File: config.mk
export PLATFORM = ihp-sg13g2
export DESIGN_NAME = step_cmd_gen_flat
export DESIGN_NICKNAME = d
export VERILOG_FILES = /design/src/rtl/step_cmd_gen_pkg.sv /design/src/rtl/step_cmd_gen_if.sv /design/src/rtl/step_cmd_gen_btn_deb.sv /design/src/rtl/step_cmd_gen.sv /design/src/flat_wrapper.sv
export SDC_FILE = /design/constraint.sdc
export NUM_CORES = 1
export LEC_CHECK = 0
export ABC_AREA = 1
export BUFFER_PORTS_ARGS = -buffer_cell sg13g2_buf_2
export CELL_PAD_IN_SITES_DETAIL_PLACEMENT = 0
export CELL_PAD_IN_SITES_GLOBAL_PLACEMENT = 2
export CORE_ASPECT_RATIO = 1.1
export CORE_UTILIZATION = 33
export DETAILED_ROUTE_END_ITERATION = 10
export GPL_TIMING_DRIVEN = 0
export PLACE_DENSITY = 0.75
export SLEW_MARGIN = 25
export SYNTH_ARGS = -nofsm -noshare
export SYNTH_HDL_FRONTEND = slang
export SYNTH_SLANG_ARGS = --single-unit
File: constraint.sdc
create_clock -name CLK -period 2.6 [get_ports CLK]
set_clock_uncertainty 0.05 [all_clocks]
set_input_delay 0.39 -clock CLK [delete_from_list [all_inputs] [get_ports CLK]]
set_output_delay 0.39 -clock CLK [all_outputs]
set_load 0.02 [all_outputs]
File: src/rtl/step_cmd_gen_pkg.sv
// Shared constants and step-pulse encoding for the front-panel step-command generator.
package stepgen_pkg;

   localparam logic [1:0] IDLE = 2'd0;
   localparam logic [1:0] HOLD = 2'd1;
   localparam logic [1:0] RPT  = 2'd2;

   localparam logic DIR_UP = 1'b1;
   localparam logic DIR_DN = 1'b0;

   localparam logic [3:0] ACCEL_THR = 4'd8;
   localparam int         TMR_W     = 24;

   typedef struct packed {
      logic add1;
      logic add10;
      logic sub1;
      logic sub10;
   } step_t;

   function automatic step_t mk_step(input logic dir, input logic big);
      step_t s;
      s = '0;
      if (dir == DIR_UP) begin
         if (big) s.add10 = 1'b1;
         else     s.add1  = 1'b1;
      end else begin
         if (big) s.sub10 = 1'b1;
         else     s.sub1  = 1'b1;
      end
      return s;
   endfunction

endpackage

File: src/rtl/step_cmd_gen_if.sv
// Board-side bundle: raw buttons/switch in, step pulses and HELD status out.
interface step_cmd_gen_if;
   logic BTN_UP;
   logic BTN_DN;
   logic SEL10;
   logic ADD1;
   logic ADD10;
   logic SUB1;
   logic SUB10;
   logic HELD;

   modport master (output BTN_UP, BTN_DN, SEL10,
                   input  ADD1, ADD10, SUB1, SUB10, HELD);
   modport slave  (input  BTN_UP, BTN_DN, SEL10,
                   output ADD1, ADD10, SUB1, SUB10, HELD);
endinterface

File: src/rtl/step_cmd_gen_btn_deb.sv
// Two-flop synchroniser plus debounce counter; the level flips after DEB_CYC consecutive differing
// samples, and rise_o is a registered one-cycle strobe one clock after the level goes high.
module btn_deb #(
   parameter logic [15:0] DEB_CYC = 16'd50000
) (
   input  logic CLK,
   input  logic RST,
   input  logic raw_i,
   output logic lvl_o,
   output logic rise_o
);
   logic        s1_q, s2_q;
   logic        lvl_q, lvl_d, lvl_dly_q, rise_q;
   logic [15:0] cnt_q, cnt_d;

   // Counter only survives while the synced level keeps disagreeing.
   always_comb begin
      cnt_d = '0;
      lvl_d = lvl_q;
      if (s2_q != lvl_q) begin
         if (cnt_q == DEB_CYC - 16'd1) lvl_d = s2_q;
         else                          cnt_d = cnt_q + 16'd1;
      end
   end

   always_ff @(posedge CLK or posedge RST) begin
      if (RST) begin
         s1_q      <= 1'b0;
         s2_q      <= 1'b0;
         lvl_q     <= 1'b0;
         lvl_dly_q <= 1'b0;
         rise_q    <= 1'b0;
         cnt_q     <= '0;
      end else begin
         s1_q      <= raw_i;
         s2_q      <= s1_q;
         lvl_q     <= lvl_d;
         lvl_dly_q <= lvl_q;
         rise_q    <= lvl_q & ~lvl_dly_q;
         cnt_q     <= cnt_d;
      end
   end

   assign lvl_o  = lvl_q;
   assign rise_o = rise_q;
endmodule

File: src/rtl/step_cmd_gen.sv
// Step-command generator: debounced up/down buttons drive one-cycle ADD/SUB pulses with hold-to-repeat.
// Define STEPGEN_ACCEL_EN to promote fine steps to coarse after ACCEL_THR repeat pulses in one hold.
module step_cmd_gen
   import stepgen_pkg::*;
#(
   parameter logic [15:0]      DEB_CYC = 16'd50000,
   parameter logic [TMR_W-1:0] RPT_DLY = 24'd5000000,
   parameter logic [TMR_W-1:0] RPT_PER = 24'd1000000
) (
   input logic           CLK,
   input logic           RST,
   step_cmd_gen_if.slave bus
);
   logic             up_lvl, up_rise, dn_lvl, dn_rise;
   logic             sel_s1_q, sel_s2_q;
   logic [1:0]       state_q, state_d;
   logic [TMR_W-1:0] tmr_q, tmr_d;
   logic             dir_q, dir_d;
   step_t            out_q, out_d;
   logic             go_up, go_dn, fire, big, lat_lvl, oth_lvl, promote;

   btn_deb #(.DEB_CYC(DEB_CYC)) u_deb_up (
      .CLK(CLK), .RST(RST), .raw_i(bus.BTN_UP), .lvl_o(up_lvl), .rise_o(up_rise));
   btn_deb #(.DEB_CYC(DEB_CYC)) u_deb_dn (
      .CLK(CLK), .RST(RST), .raw_i(bus.BTN_DN), .lvl_o(dn_lvl), .rise_o(dn_rise));

   always_ff @(posedge CLK or posedge RST) begin
      if (RST) begin
         sel_s1_q <= 1'b0;
         sel_s2_q <= 1'b0;
      end else begin
         sel_s1_q <= bus.SEL10;
         sel_s2_q <= sel_s1_q;
      end
   end

   assign lat_lvl = (dir_q == DIR_UP) ? up_lvl : dn_lvl;
   assign oth_lvl = (dir_q == DIR_UP) ? dn_lvl : up_lvl;

   // A rise only counts while the other button is debounced low, so both-pressed never fires.
   always_comb begin
      state_d = state_q;
      tmr_d   = tmr_q;
      dir_d   = dir_q;
      fire    = 1'b0;
      go_up   = up_rise & ~dn_lvl;
      go_dn   = dn_rise & ~up_lvl;
      case (state_q)
         IDLE: begin
            if (go_up ^ go_dn) begin
               fire    = 1'b1;
               dir_d   = go_up ? DIR_UP : DIR_DN;
               tmr_d   = RPT_DLY - 24'd1;
               state_d = HOLD;
            end
         end
         HOLD, RPT: begin
            if (!lat_lvl || oth_lvl) begin
               state_d = IDLE;
               tmr_d   = '0;
            end else if (tmr_q == '0) begin
               fire    = 1'b1;
               tmr_d   = RPT_PER - 24'd1;
               state_d = RPT;
            end else begin
               tmr_d   = tmr_q - 24'd1;
            end
         end
         default: begin
            state_d = IDLE;
            tmr_d   = '0;
         end
      endcase
   end

`ifdef STEPGEN_ACCEL_EN
   logic [3:0] rep_q, rep_d;

   assign promote = (rep_q >= ACCEL_THR);

   always_comb begin
      rep_d = rep_q;
      if (state_d == IDLE)
         rep_d = '0;
      else if (fire && state_q != IDLE && rep_q < ACCEL_THR)
         rep_d = rep_q + 4'd1;
   end

   always_ff @(posedge CLK or posedge RST) begin
      if (RST) rep_q <= '0;
      else     rep_q <= rep_d;
   end
`else
   assign promote = 1'b0;
`endif

   assign big   = sel_s2_q | promote;
   assign out_d = fire ? mk_step(dir_d, big) : '0;

   always_ff @(posedge CLK or posedge RST) begin
      if (RST) begin
         state_q <= IDLE;
         tmr_q   <= '0;
         dir_q   <= DIR_DN;
         out_q   <= '0;
      end else begin
         state_q <= state_d;
         tmr_q   <= tmr_d;
         dir_q   <= dir_d;
         out_q   <= out_d;
      end
   end

   assign bus.ADD1  = out_q.add1;
   assign bus.ADD10 = out_q.add10;
   assign bus.SUB1  = out_q.sub1;
   assign bus.SUB10 = out_q.sub10;
   assign bus.HELD  = (state_q != IDLE);
endmodule

File: src/flat_wrapper.sv
// flat-port wrapper written by rule: the top's interface ports become plain ports
module step_cmd_gen_flat import stepgen_pkg::*;
#(
   parameter logic [15:0]      DEB_CYC = 16'd50000,
   parameter logic [TMR_W-1:0] RPT_DLY = 24'd5000000,
   parameter logic [TMR_W-1:0] RPT_PER = 24'd1000000
)
  (CLK, RST, bus_BTN_UP, bus_BTN_DN, bus_SEL10, bus_ADD1, bus_ADD10, bus_SUB1, bus_SUB10, bus_HELD);
  step_cmd_gen_if bus_i ();
  input logic CLK;
  input logic RST;
  input wire logic [$bits(bus_i.BTN_UP)-1:0] bus_BTN_UP;
  input wire logic [$bits(bus_i.BTN_DN)-1:0] bus_BTN_DN;
  input wire logic [$bits(bus_i.SEL10)-1:0] bus_SEL10;
  output wire logic [$bits(bus_i.ADD1)-1:0] bus_ADD1;
  output wire logic [$bits(bus_i.ADD10)-1:0] bus_ADD10;
  output wire logic [$bits(bus_i.SUB1)-1:0] bus_SUB1;
  output wire logic [$bits(bus_i.SUB10)-1:0] bus_SUB10;
  output wire logic [$bits(bus_i.HELD)-1:0] bus_HELD;
  assign bus_i.BTN_UP = bus_BTN_UP;
  assign bus_i.BTN_DN = bus_BTN_DN;
  assign bus_i.SEL10 = bus_SEL10;
  assign bus_ADD1 = bus_i.ADD1;
  assign bus_ADD10 = bus_i.ADD10;
  assign bus_SUB1 = bus_i.SUB1;
  assign bus_SUB10 = bus_i.SUB10;
  assign bus_HELD = bus_i.HELD;
  step_cmd_gen #(.DEB_CYC(DEB_CYC), .RPT_DLY(RPT_DLY), .RPT_PER(RPT_PER)) u_core (.CLK(CLK), .RST(RST), .bus(bus_i));
endmodule
File: ihp-sg13g2_excerpts/config.mk
# Some lines of ihp-sg13g2/config.mk
# A value set with ?= is a default, which the design's own settings replace.
export DONT_USE_CELLS += \
sg13g2_lgcp_1 \
sg13g2_sighold \
sg13g2_slgcp_1 \
sg13g2_dfrbp_2
export CORE_MARGIN ?= 17.5
export PLACE_DENSITY ?= 0.65
export MIN_ROUTING_LAYER    ?= Metal2
export MAX_ROUTING_LAYER    ?= Metal5
File: ihp-sg13g2_excerpts/tech.lef
# Some lines of ihp-sg13g2/lef/sg13g2_tech.lef
LAYER Metal1
  TYPE ROUTING ;
  DIRECTION HORIZONTAL ;
  PITCH 0.42 ;
  WIDTH 0.16 ;
END Metal1
LAYER Metal2
  TYPE ROUTING ;
  DIRECTION VERTICAL ;
  PITCH 0.48 ;
  WIDTH 0.20 ;
END Metal2
LAYER Metal3
  TYPE ROUTING ;
  DIRECTION HORIZONTAL ;
  PITCH 0.42 ;
  WIDTH 0.20 ;
END Metal3
LAYER Metal4
  TYPE ROUTING ;
  DIRECTION VERTICAL ;
  PITCH 0.48 ;
  WIDTH 0.20 ;
END Metal4
LAYER Metal5
  TYPE ROUTING ;
  DIRECTION HORIZONTAL ;
  PITCH 0.42 ;
  WIDTH 0.20 ;
END Metal5
# Some lines of ihp-sg13g2/lef/sg13g2_stdcell.lef
SITE CoreSite
  CLASS CORE ;
  SIZE 0.48 BY 3.78 ;
END CoreSite
File: ihp-sg13g2_excerpts/setRC.tcl
# Some lines of ihp-sg13g2/setRC.tcl
# kohm/um and pF/um, for estimates until the routed wires are extracted.
set_layer_rc -layer Metal2 -resistance 2.53519E-03 -capacitance 1.69121E-04
set_layer_rc -layer Metal3 -resistance 1.54329E-03 -capacitance 1.82832E-04
set_layer_rc -layer Metal4 -resistance 6.31424E-04 -capacitance 1.66454E-04
set_layer_rc -layer Metal5 -resistance 6.84051E-04 -capacitance 8.57431E-05
set_wire_rc -signal -resistance 2.07259E-03 -capacitance 1.73072E-04
set_wire_rc -clock -resistance 2.48603E-03 -capacitance 1.44812E-04
File: ihp-sg13g2_excerpts/cells.lib
/* An excerpt, not the whole library; the values are those that the flow read. It holds, for a
   selection of cell families, the type with the most instances after synthesis of the first run. It
   also covers part of the worst setup path after layout of the first run. Some of that path's arcs
   have their delay table, in full. The other tables are samples, cut to their first index points.
   Everything else is left out. */
/* ihp-sg13g2/lib/sg13g2_stdcell_typ_1p20V_25C.lib */
library (sg13g2_stdcell_typ_1p20V_25C) {
  delay_model : table_lookup;
  capacitive_load_unit (1,pf);
  leakage_power_unit : "1pW";
  time_unit : "1ns";
  voltage_unit : "1V";
  input_threshold_pct_fall : 50;
  input_threshold_pct_rise : 50;
  nom_temperature : 25;
  nom_voltage : 1.2;
  output_threshold_pct_fall : 50;
  output_threshold_pct_rise : 50;
  slew_lower_threshold_pct_fall : 20;
  slew_lower_threshold_pct_rise : 20;
  slew_upper_threshold_pct_fall : 80;
  slew_upper_threshold_pct_rise : 80;
  operating_conditions (sg13g2_stdcell_typ_1p20V_25C) {
    process : 1;
    temperature : 25;
    voltage : 1.2;
  }
  power_lut_template (POWER_7x7ds1) {
    variable_1 : input_transition_time;
    variable_2 : total_output_net_capacitance;
  }
  lu_table_template (TIMING_DELAY_7x7ds1) {
    variable_1 : input_net_transition;
    variable_2 : total_output_net_capacitance;
  }
  power_lut_template (passive_POWER_7x1ds1) {
    variable_1 : input_transition_time;
  }
  cell (sg13g2_dfrbpq_1) {
    area : 48.9888;
    cell_leakage_power : 510.516;
    pin (Q) {
      direction : "output";
      function : "IQ";
      timing () {
        related_pin : "CLK";
        timing_sense : non_unate;
        timing_type : rising_edge;
        cell_rise (TIMING_DELAY_7x7ds1) {
          index_1 ("0.0186, 0.0966, 0.174, 0.3294, 0.6408, 1.263, 2.5074");
          index_2 ("0.001, 0.0234, 0.039, 0.0648, 0.108, 0.18, 0.3");
          values ( \
            "0.156312, 0.221556, 0.264872, 0.336742, 0.456284, 0.655461, 0.98727", \
            "0.193883, 0.259702, 0.303134, 0.374646, 0.494267, 0.693571, 1.02603", \
            "0.219552, 0.28525, 0.328671, 0.400172, 0.519756, 0.718981, 1.05283", \
            "0.258003, 0.323679, 0.367198, 0.438686, 0.558207, 0.75734, 1.0894", \
            "0.313349, 0.378983, 0.422406, 0.494019, 0.613563, 0.812697, 1.14462", \
            "0.389671, 0.455303, 0.498808, 0.570266, 0.689911, 0.889149, 1.22102", \
            "0.492522, 0.55849, 0.601935, 0.673454, 0.793027, 0.992345, 1.32417" \
          );
        }
      }
    }
    pin (CLK) {
      direction : "input";
      capacitance : 0.00276968;
      internal_power () {
        rise_power (passive_POWER_7x1ds1) {
          index_1 ("0.0186, 0.0966, 0.174");
          values ( \
            "0.0110468, 0.0106605, 0.0106869" \
          );
        }
      }
    }
    pin (D) {
      direction : "input";
      capacitance : 0.00141962;
    }
    pin (RESET_B) {
      direction : "input";
      capacitance : 0.00508666;
    }
    ff (IQ,IQN) {
      clear : "RESET_B'";
      clocked_on : "CLK";
      next_state : "D";
    }
  }
  cell (sg13g2_inv_1) {
    area : 5.4432;
    cell_leakage_power : 63.0032;
    pin (Y) {
      direction : "output";
      function : "!(A)";
      timing () {
        related_pin : "A";
        timing_sense : negative_unate;
        timing_type : combinational;
        cell_rise (TIMING_DELAY_7x7ds1) {
          index_1 ("0.0186, 0.0966, 0.174, 0.3294, 0.6408, 1.263, 2.5074");
          index_2 ("0.001, 0.0234, 0.039, 0.0648, 0.108, 0.18, 0.3");
          values ( \
            "0.0205647, 0.0848969, 0.128137, 0.199515, 0.318905, 0.518173, 0.849492", \
            "0.0398334, 0.127379, 0.172342, 0.243951, 0.363448, 0.563548, 0.894211", \
            "0.0494593, 0.16103, 0.211237, 0.285953, 0.405855, 0.604919, 0.93662", \
            "0.06145, 0.213087, 0.276414, 0.363301, 0.491278, 0.693125, 1.02497", \
            "0.0755205, 0.288689, 0.374069, 0.487653, 0.64212, 0.86334, 1.20383", \
            "0.0904964, 0.386189, 0.508826, 0.663145, 0.869187, 1.1435, 1.52963", \
            "0.103076, 0.507299, 0.680755, 0.904929, 1.19043, 1.56201, 2.05537" \
          );
        }
      }
    }
    pin (A) {
      direction : "input";
      capacitance : 0.00286745;
    }
  }
  cell (sg13g2_nand2_1) {
    area : 7.2576;
    cell_leakage_power : 81.2456;
    pin (Y) {
      direction : "output";
      function : "!(A*B)";
    }
    pin (A) {
      direction : "input";
      capacitance : 0.00288593;
    }
    pin (B) {
      direction : "input";
      capacitance : 0.00297812;
    }
  }
  cell (sg13g2_nand2b_1) {
    area : 9.072;
    pin (Y) {
      direction : "output";
      function : "!(!A_N*B)";
      timing () {
        related_pin : "A_N";
        timing_sense : positive_unate;
        timing_type : combinational;
        cell_rise (TIMING_DELAY_7x7ds1) {
          index_1 ("0.0186, 0.0966, 0.174, 0.3294, 0.6408, 1.263, 2.5074");
          index_2 ("0.001, 0.0234, 0.039, 0.0648, 0.108, 0.18, 0.3");
          values ( \
            "0.0520899, 0.117563, 0.161084, 0.23316, 0.35317, 0.5536, 0.887144", \
            "0.0854411, 0.151485, 0.195193, 0.267197, 0.387421, 0.587662, 0.921631", \
            "0.106475, 0.173123, 0.216762, 0.288729, 0.409, 0.609352, 0.943071", \
            "0.136113, 0.205001, 0.248552, 0.320037, 0.440378, 0.640785, 0.97438", \
            "0.176159, 0.251246, 0.294552, 0.365985, 0.48575, 0.68581, 1.01954", \
            "0.230913, 0.318409, 0.361631, 0.432675, 0.552261, 0.75204, 1.08467", \
            "0.301708, 0.409804, 0.456663, 0.529058, 0.649462, 0.848381, 1.18183" \
          );
        }
      }
    }
    pin (A_N) {
      direction : "input";
      capacitance : 0.00224218;
    }
    pin (B) {
      direction : "input";
      capacitance : 0.00302537;
    }
  }
  cell (sg13g2_nor2_1) {
    area : 7.2576;
    cell_leakage_power : 82.9235;
    pin (Y) {
      direction : "output";
      function : "!(A+B)";
      internal_power () {
        related_pin : "B";
        rise_power (POWER_7x7ds1) {
          index_1 ("0.0186, 0.0966");
          index_2 ("0.001, 0.0234");
          values ( \
            "0.00214703, 0.00254861", \
            "0.00206685, 0.00230515" \
          );
        }
      }
    }
    pin (A) {
      direction : "input";
      capacitance : 0.00304068;
    }
    pin (B) {
      direction : "input";
      capacitance : 0.00291906;
    }
  }
}
Cells and area after synthesis of the first run, for the excerpt's cell types

Instances and area:

| library cell     | count | area (sq um) |
|---|---|---|
| dfrbpq_1         | 75    | 3,674.2 |
| nor2_1           | 56    | 406.4 |
| inv_1            | 55    | 299.4 |
| nand2_1          | 40    | 290.3 |
| nand2b_1         | 1     | 9.1 |
| other types (22) | 150   | 1,511.2 |
| all cells        | 377   | 6,190.6 |

Worst setup path after layout of the first run, arc by arc

With extracted wires. A load is pins plus wire; the timer also models wire resistance, so a delay can differ from the table's value at that load.

Path type: flip-flop to flip-flop
Clock arrival at the launching flip-flop: 0.2907 ns

Arcs:

| library cell | timing arc | edge in and out | input wire delay (ns) | input slew (ns) | output load (pF) | cell delay (ns) |
|---|---|---|---|---|---|---|
| dfrbpq_1     | CLK -> Q   | rise -> rise    | 0.0000                | 0.0272          | 0.0144           | 0.1994 |
| nor2_1       | B -> Y     | rise -> fall    | 0.0002                | 0.0668          | 0.0239           | 0.1031 |
| buf_1        | A -> X     | fall -> fall    | 0.0001                | 0.0870          | 0.0398           | 0.1745 |
| inv_1        | A -> Y     | fall -> rise    | 0.0005                | 0.1284          | 0.0349           | 0.1757 |
| and3_1       | C -> X     | rise -> rise    | 0.0005                | 0.1573          | 0.0036           | 0.1574 |
| buf_1        | A -> X     | rise -> rise    | 0.0000                | 0.0356          | 0.0116           | 0.0882 |
| buf_1        | A -> X     | rise -> rise    | 0.0000                | 0.0558          | 0.0515           | 0.2090 |
| inv_2        | A -> Y     | rise -> fall    | 0.0005                | 0.2144          | 0.0198           | 0.0940 |
| buf_1        | A -> X     | fall -> fall    | 0.0000                | 0.0700          | 0.0493           | 0.1877 |
| a21oi_2      | B1 -> Y    | fall -> rise    | 0.0009                | 0.1570          | 0.0476           | 0.2407 |
| inv_2        | A -> Y     | rise -> fall    | 0.0010                | 0.2237          | 0.0298           | 0.1221 |
| a21oi_1      | B1 -> Y    | fall -> rise    | 0.0002                | 0.0954          | 0.0029           | 0.0832 |
| nand2b_1     | A_N -> Y   | rise -> rise    | 0.0000                | 0.0630          | 0.0034           | 0.0782 |

Data arrival time: 2.2079 ns
Data required time: 2.7191 ns
Path slack: 0.5112 ns

==> summary.txt, run 1 <==
Clock network
  • Root Buffer: buf_8
  • H-Tree Depth: 4
  • Total CTS buffers: 17
  • CTS tree: built
  • Hold-fix buffers, CTS: 0
  • Clk sinks: 75
  • Worst skew pair latency: 0.29 ns
  • Cts repair resizes: 0
  • Setup Fix Bufs, Post-CTS: 0
  • CTS clk-pin slew, worst paths: 0.03 ns
  • Clock buffer depth: 2

Global route
  • GRT Overall Usage: 4.86%
  • Total global routing overflow: 0
  • Number of global-route vias before repair: 2721
  • Antenna violations before repair: 0
  • Largest net degree at the start of global routing: 17
  • First-pass GRT wire length: 16000 microns

Power and ir drop
  • Sequential power share: 54.0%
  • Pwr Density: 405 nW/um^2
  • Psw: 412 uW
  • P_leak: 0.727 uW
  • Pint: 2500 uW
  • Comb pwr share: 1.1%
  • Sw Ratio: 14.1%
  • VDD IR max: 0.00323 V
  • Clock Power Share: 44.9%

Timing
  • Setup TNS: 0 ns
  • Unrepaired setup endpoints after global routing: false
  • Clock period minus worst slack: 2.09 ns
  • Final period util: 80.3%
  • Fin. Hold Viols: 0
  • Slew @ Worst Pin: 0.307 ns
  • Relative slew slack: 87.8%
  • Max Slew Vio Count: 0
  • Fmax: 479 MHz
  • Pins over their fanout limit: 1
  • Hold_ws: 0.132 ns
  • Final setup viols: 0

Detailed routing
  • Via density: 6.06
  • Starting DRC count in detailed routing: 101
  • DRT Pass-1 Iters: 4
  • Routed WL per cell: 22.1 microns
  • Final ANT Viol Nets: 0
  • Routed WL: 9470 microns
  • Via count of the routed design: 2593
  • Post-route DRC: 0

Logic synthesis
  • Synth top area cells: dfrbpq_1 59%, nor2_1 6.6%, o21ai_1 5.1%
  • Mux contribution to synthesized area: 0.293%
  • Mapped cell area: 6190 sq um
  • Syn Area/Cell: 16.4 sq um
  • Syn_nets: 382
  • Top cell type by total area after synthesis: dfrbpq_1
  • Seq/Total Area, Yosys: 59.4%
  • Synthesis Warnings: 1
  • Main synth FF type: dfrbpq_1
  • XOR/XNOR Fraction of Synth Area: 2.58%
  • Post-Syn Instances: 377
  • Simple-Gate Fraction of Synth Area: 23.4%
  • Compound-Gate Fraction of Synth Area: 9.02%
  • Top cell type's share of synthesized area: 59.4%
  • Largest family of logic cells by synthesized area: simple AND/OR/NAND/NOR gates
  • Synth Register Bits: 75
  • Netlist cell types: 27

Cells and area
  • Most frequent cells in the layout: 75 x dfrbpq_1, 60 x inv_1, 56 x nor2_1, 40 x nand2_1, 35 x o21ai_1
  • Area Growth Syn to Fin: 16.2%
  • Most common cell after layout, fill and taps aside: dfrbpq_1
  • Share of cells above drive strength 1: 8.64%
  • Final instance area: 7190 sq um
  • Final std cells w/o fill: 428
  • Nets: 430
  • N_diodes: 0

Die
  • Initial Utilization: 34.0%
  • Core area: 18200 sq um
  • Die width: 166 microns
  • FP Rows: 37
  • Tap Count: 0
  • Die Ht: 179 microns
  • Top Ports: 10
  • Die area: 29600 sq um

Worst setup path
  • Crit Path Category: reg2reg
  • CP Data Required Time: 2.72 ns
  • CP most frequent cell: buf_1
  • Crit-path cells: nor2_1, buf_1, inv_1, and3_1, buf_1, buf_1, inv_2, buf_1, a21oi_2, inv_2, a21oi_1, nand2b_1
  • Critical Path AT: 2.21 ns
  • Worst path max stage delay: 0.24 ns
  • Worst-path fanout max: 8
  • CP endpoint kind: register
  • Critical Path Start Type: register
  • Slowest-stage cell, CP: a21oi_2

Place
  • Placed insts: 406
  • Total placed instance area: 6420 sq um
  • Port bufs: 9
  • Dpl hpwl: 6730 microns
  • GP Congestion: 0.458

Flow run
  • Max cap viols: 0

Min path
  • Hold crit path type: in2reg

Run status
  • Status: finished, violations left
  • Failing checks: fanout limit
-- synth_stat cells, types with 5 or more instances --
cell type  count
dfrbpq_1      75
a21oi_1       16
inv_1         55
nand3_1       15
o21ai_1       35
nor3_1        28
and2_1         5
nand4_1        6
nand2_1       40
nor2b_1        6
nor4_1         5
xnor2_1        9
nor2_1        56
-- power groups by stage --
stage / clock network, uW / logic, uW / registers, uW
finish: 1310 / 33.1 / 1570
global route: 1390 / 38.3 / 1570
CTS: 1340 / 34.6 / 1570
detailed placement: 0 / 34.5 / 1590
global placement: 0 / 28.3 / 1590
floorplan: 0 / 19.1 / 1590
-- worst max-delay path, delay by kind of cell (launching register included) --
kind,cells,cell delay [ns]
buffers and inverters,7,1.05
AOI/OAI and AO/OA,2,0.32
and+or+nand+nor,3,0.34
DFF,1,0.20
-- path summary, 6_finish.rpt --
check	slack, ns	endpoint	cells past startpoint	start
max reg2reg	0.51	u_core.tmr_q[21]	12	u_core.state_q[1]
min	0.13	u_core.u_deb_dn.s1_q	1	bus_BTN_DN
min in group asynchronous	0.57	u_core.state_q[0]	4	RST
max in group asynchronous	1.60	u_core.u_deb_dn.cnt_q[11]	5	RST
min reg2reg	0.14	u_core.sel_s2_q	0	u_core.sel_s1_q
max	0.51	u_core.tmr_q[21]	12	u_core.state_q[1]
-- logic make-up (layout without fill, tap and decap cells) --
kind of cell              count (synthesis)  count (layout)
DFF                                      75              75
and+or+nand+nor                         172             172
AOI/OAI and AO/OA                        59              59
buffers and inverters                    59             110
xor gates and xnor gates                 11              11
muxes                                     1               1
-- layer usage --
metal   wire [microns]  GRT usage [%]
Metal2            5180           12.0
Metal3            4140           7.79
Metal4             146              0
Metal5               1              0
-- flip-flops by register name (all words and copies together) (netlist names), 2 cells and up --
signal and flops:
u_core.tmr_q 24, u_core.u_deb_dn.cnt_q 16, u_core.u_deb_up.cnt_q 16, u_core.state_q 2
-- stage by stage --
stage                     util (%)  worst slack (ns)  total power [uW]
after floorplan                  -             0.648              1610
after global routing          39.5             0.266              3000
final                         39.5             0.511              2920
after global placement        34.5            0.0361              1620
after detailed placement      35.3             0.507              1620
after CTS                     39.5             0.488              2950
-- area by class of cell --
cell class              count  area (sq um)
plain buffers               2          14.5
clock buffers              17           749
clock inverters             5          27.2
fillers                  1126         11000
inverters                  57           314
multi-input cells         243          2190
flip-flops and latches     75          3670
repair buffers             29           227
(Power assumes the default switching activity.)
==> run 2: changes to the inputs <==
==> constraint.sdc (replaced) <==
create_clock -name CLK -period 2.05 [get_ports CLK]
set_clock_uncertainty 0.05 [all_clocks]
set_input_delay 0.3075 -clock CLK [delete_from_list [all_inputs] [get_ports CLK]]
set_output_delay 0.3075 -clock CLK [all_outputs]
set_load 0.02 [all_outputs]
==> summary.txt, run 2 (synthesized netlist as in run 1, its figures left out) <==
Power and ir drop
  • Pwr Density: 512 nW/um^2
  • P_leak: 0.726 uW
  • Power after layout: 3700 uW
  • VDD IR max: 0.00409 V

Cells and area
  • Max reg flops: 24
  • Biggest regs: u_core.tmr_q: 24 flops, u_core.u_deb_dn.cnt_q: 16 flops, u_core.u_deb_up.cnt_q: 16 flops
  • Fillers: 1123
  • Final std cells w/o fill: 431
  • Finished Core Util: 39.7%
  • Nets: 433
  • Most frequent cells in the layout: 75 x dfrbpq_1, 60 x inv_1, 56 x nor2_1, 40 x nand2_1, 35 x o21ai_1
  • Most common cell after layout, fill and taps aside: dfrbpq_1
  • Share of cells above drive strength 1: 9.28%
  • N_diodes: 0
  • Area Growth Syn to Fin: 16.6%
  • Top reg by flops: u_core.tmr_q

Die
  • FP Rows: 37
  • Die width: 166 microns
  • Initial Utilization: 34.0%
  • Top Ports: 10
  • Core area: 18200 sq um
  • Die area: 29600 sq um
  • Tap Count: 0
  • Die Ht: 179 microns

Min path
  • WHS Path Cells: 1
  • Min-delay src: bus_BTN_DN
  • Hold crit path type: in2reg
  • Hold EP: u_core.u_deb_dn.s1_q

Timing
  • Fin. Hold Viols: 0
  • Final setup viols: 0
  • Final period util: 90.5%
  • Pins over their fanout limit: 1
  • Relative slew slack: 87.5%
  • Max Slew Vio Count: 0
  • Setup ws final: 0.194 ns
  • Clock period minus worst slack: 1.86 ns
  • Hold_ws: 0.0524 ns
  • Slew @ Worst Pin: 0.314 ns
  • Unrepaired setup endpoints after global routing: false
  • Fmax: 539 MHz

Worst setup path
  • Reg2Reg Capture Point: u_core.tmr_q[11]
  • Critical Path AT: 1.97 ns
  • FF-to-FF setup slack: 0.19 ns
  • Critical Path Start Type: register
  • Worst R2R Path Depth: 12
  • CP endpoint kind: register
  • CP Data Required Time: 2.16 ns
  • Crit Path Category: reg2reg
  • Worst R2R Start: u_core.state_q[1]
  • Worst-path fanout max: 8

Clock network
  • Total CTS buffers: 17
  • Clock buffer depth: 2
  • CTS clk-pin slew, worst paths: 0.03 ns
  • CTS tree: built
  • Root Buffer: buf_8
  • Worst skew pair latency: 0.29 ns
  • Clk sinks: 75
  • Hold-fix buffers, CTS: 0
  • H-Tree Depth: 4

Global route
  • First-pass GRT wire length: 16000 microns
  • GRT Overall Usage: 4.86%
  • Largest net degree at the start of global routing: 17
  • Antenna violations before repair: 0
  • Total global routing overflow: 0
  • Number of global-route vias before repair: 2732

Flow run
  • Max cap viols: 0

Detailed routing
  • DRT Pass-1 Iters: 4
  • Via count of the routed design: 2588
  • Final ANT Viol Nets: 0
  • Routed WL: 9490 microns
  • Post-route DRC: 0
  • Starting DRC count in detailed routing: 104
  • Routed WL per cell: 22.0 microns
  • Via density: 6.00

Run status
  • Status: finished, violations left
  • Failing checks: fanout limit

Place
  • GP Congestion: 0.458
  • Place WS: -0.0427 ns
  • Placed insts: 406
  • Dpl hpwl: 6730 microns
  • Port bufs: 9
-- run 2: routing by layer --
metal   global-route usage (%)  wire, microns  vias up
Metal3                    7.79           4150       16
Metal2                    12.1           5280     1171
Metal4                       0             56        0
Metal5                       0              0        -
Metal1                       -              -     1401
-- run 2: power by group --
part | switching (uW) | total (uW) | internal (uW)
sequential | 4.71 | 2000 | 1990
clock | 486 | 1660 | 1170
combinational | 31.3 | 42.1 | 10.8
-- run 2: metrics by stage --
step | instance area, sq um | TNS, ns
floorplan | 6190 | 0
global placement | 6270 | -31.02
detailed placement | 6420 | -0.0427
CTS | 7220 | 0
global route | 7220 | 0
finish | 7220 | 0
-- run 2: how the worst max path moves through the flow --
stage / startpoint / endpoint / slack [ns] / cells past startpoint
after floorplan: RST / u_core.bus.ADD1 / 0.18 / 1
after global placement: RST / u_core.tmr_q[4] / -0.43 / 2
after detailed placement: u_core.state_q[0] / u_core.tmr_q[21] / -0.04 / 12
after CTS: u_core.state_q[0] / u_core.tmr_q[8] / 0.04 / 12
after global routing: u_core.state_q[0] / u_core.tmr_q[21] / 0.01 / 12
final: u_core.state_q[1] / u_core.tmr_q[11] / 0.19 / 12
-- run 2: critical path, stage by stage, from the launching register on --
cell,delay [ns]
dfrbpq_1,0.20
nor2_1,0.11
buf_2,0.15
inv_1,0.15
and3_1,0.16
buf_1,0.09
buf_1,0.21
inv_2,0.10
buf_2,0.15
a21oi_2,0.12
buf_1,0.12
nand2_1,0.06
a22oi_1,0.07
-- run 2: final cells by class --
cell class | count | area, sq um | share of cell area (%)
multi-input cells | 243 | 2190 | 30.3
flip-flops and latches | 75 | 3670 | 50.9
inverters | 57 | 314 | 4.35
repair buffers | 32 | 254 | 3.52
plain buffers | 2 | 14.5 | 0.201
clock buffers | 17 | 749 | 10.4
clock inverters | 5 | 27.2 | 0.377
-- run 2: timing repair --
action | 4_1_cts | 5_1_grt
pin swaps | 0 | 0
resized for setup | 0 | 2
cloned | 0 | 0
setup buffers | 3 | 0
hold endpoints to repair | 0 | 0
endpoints found under the setup margin | 3 | 16
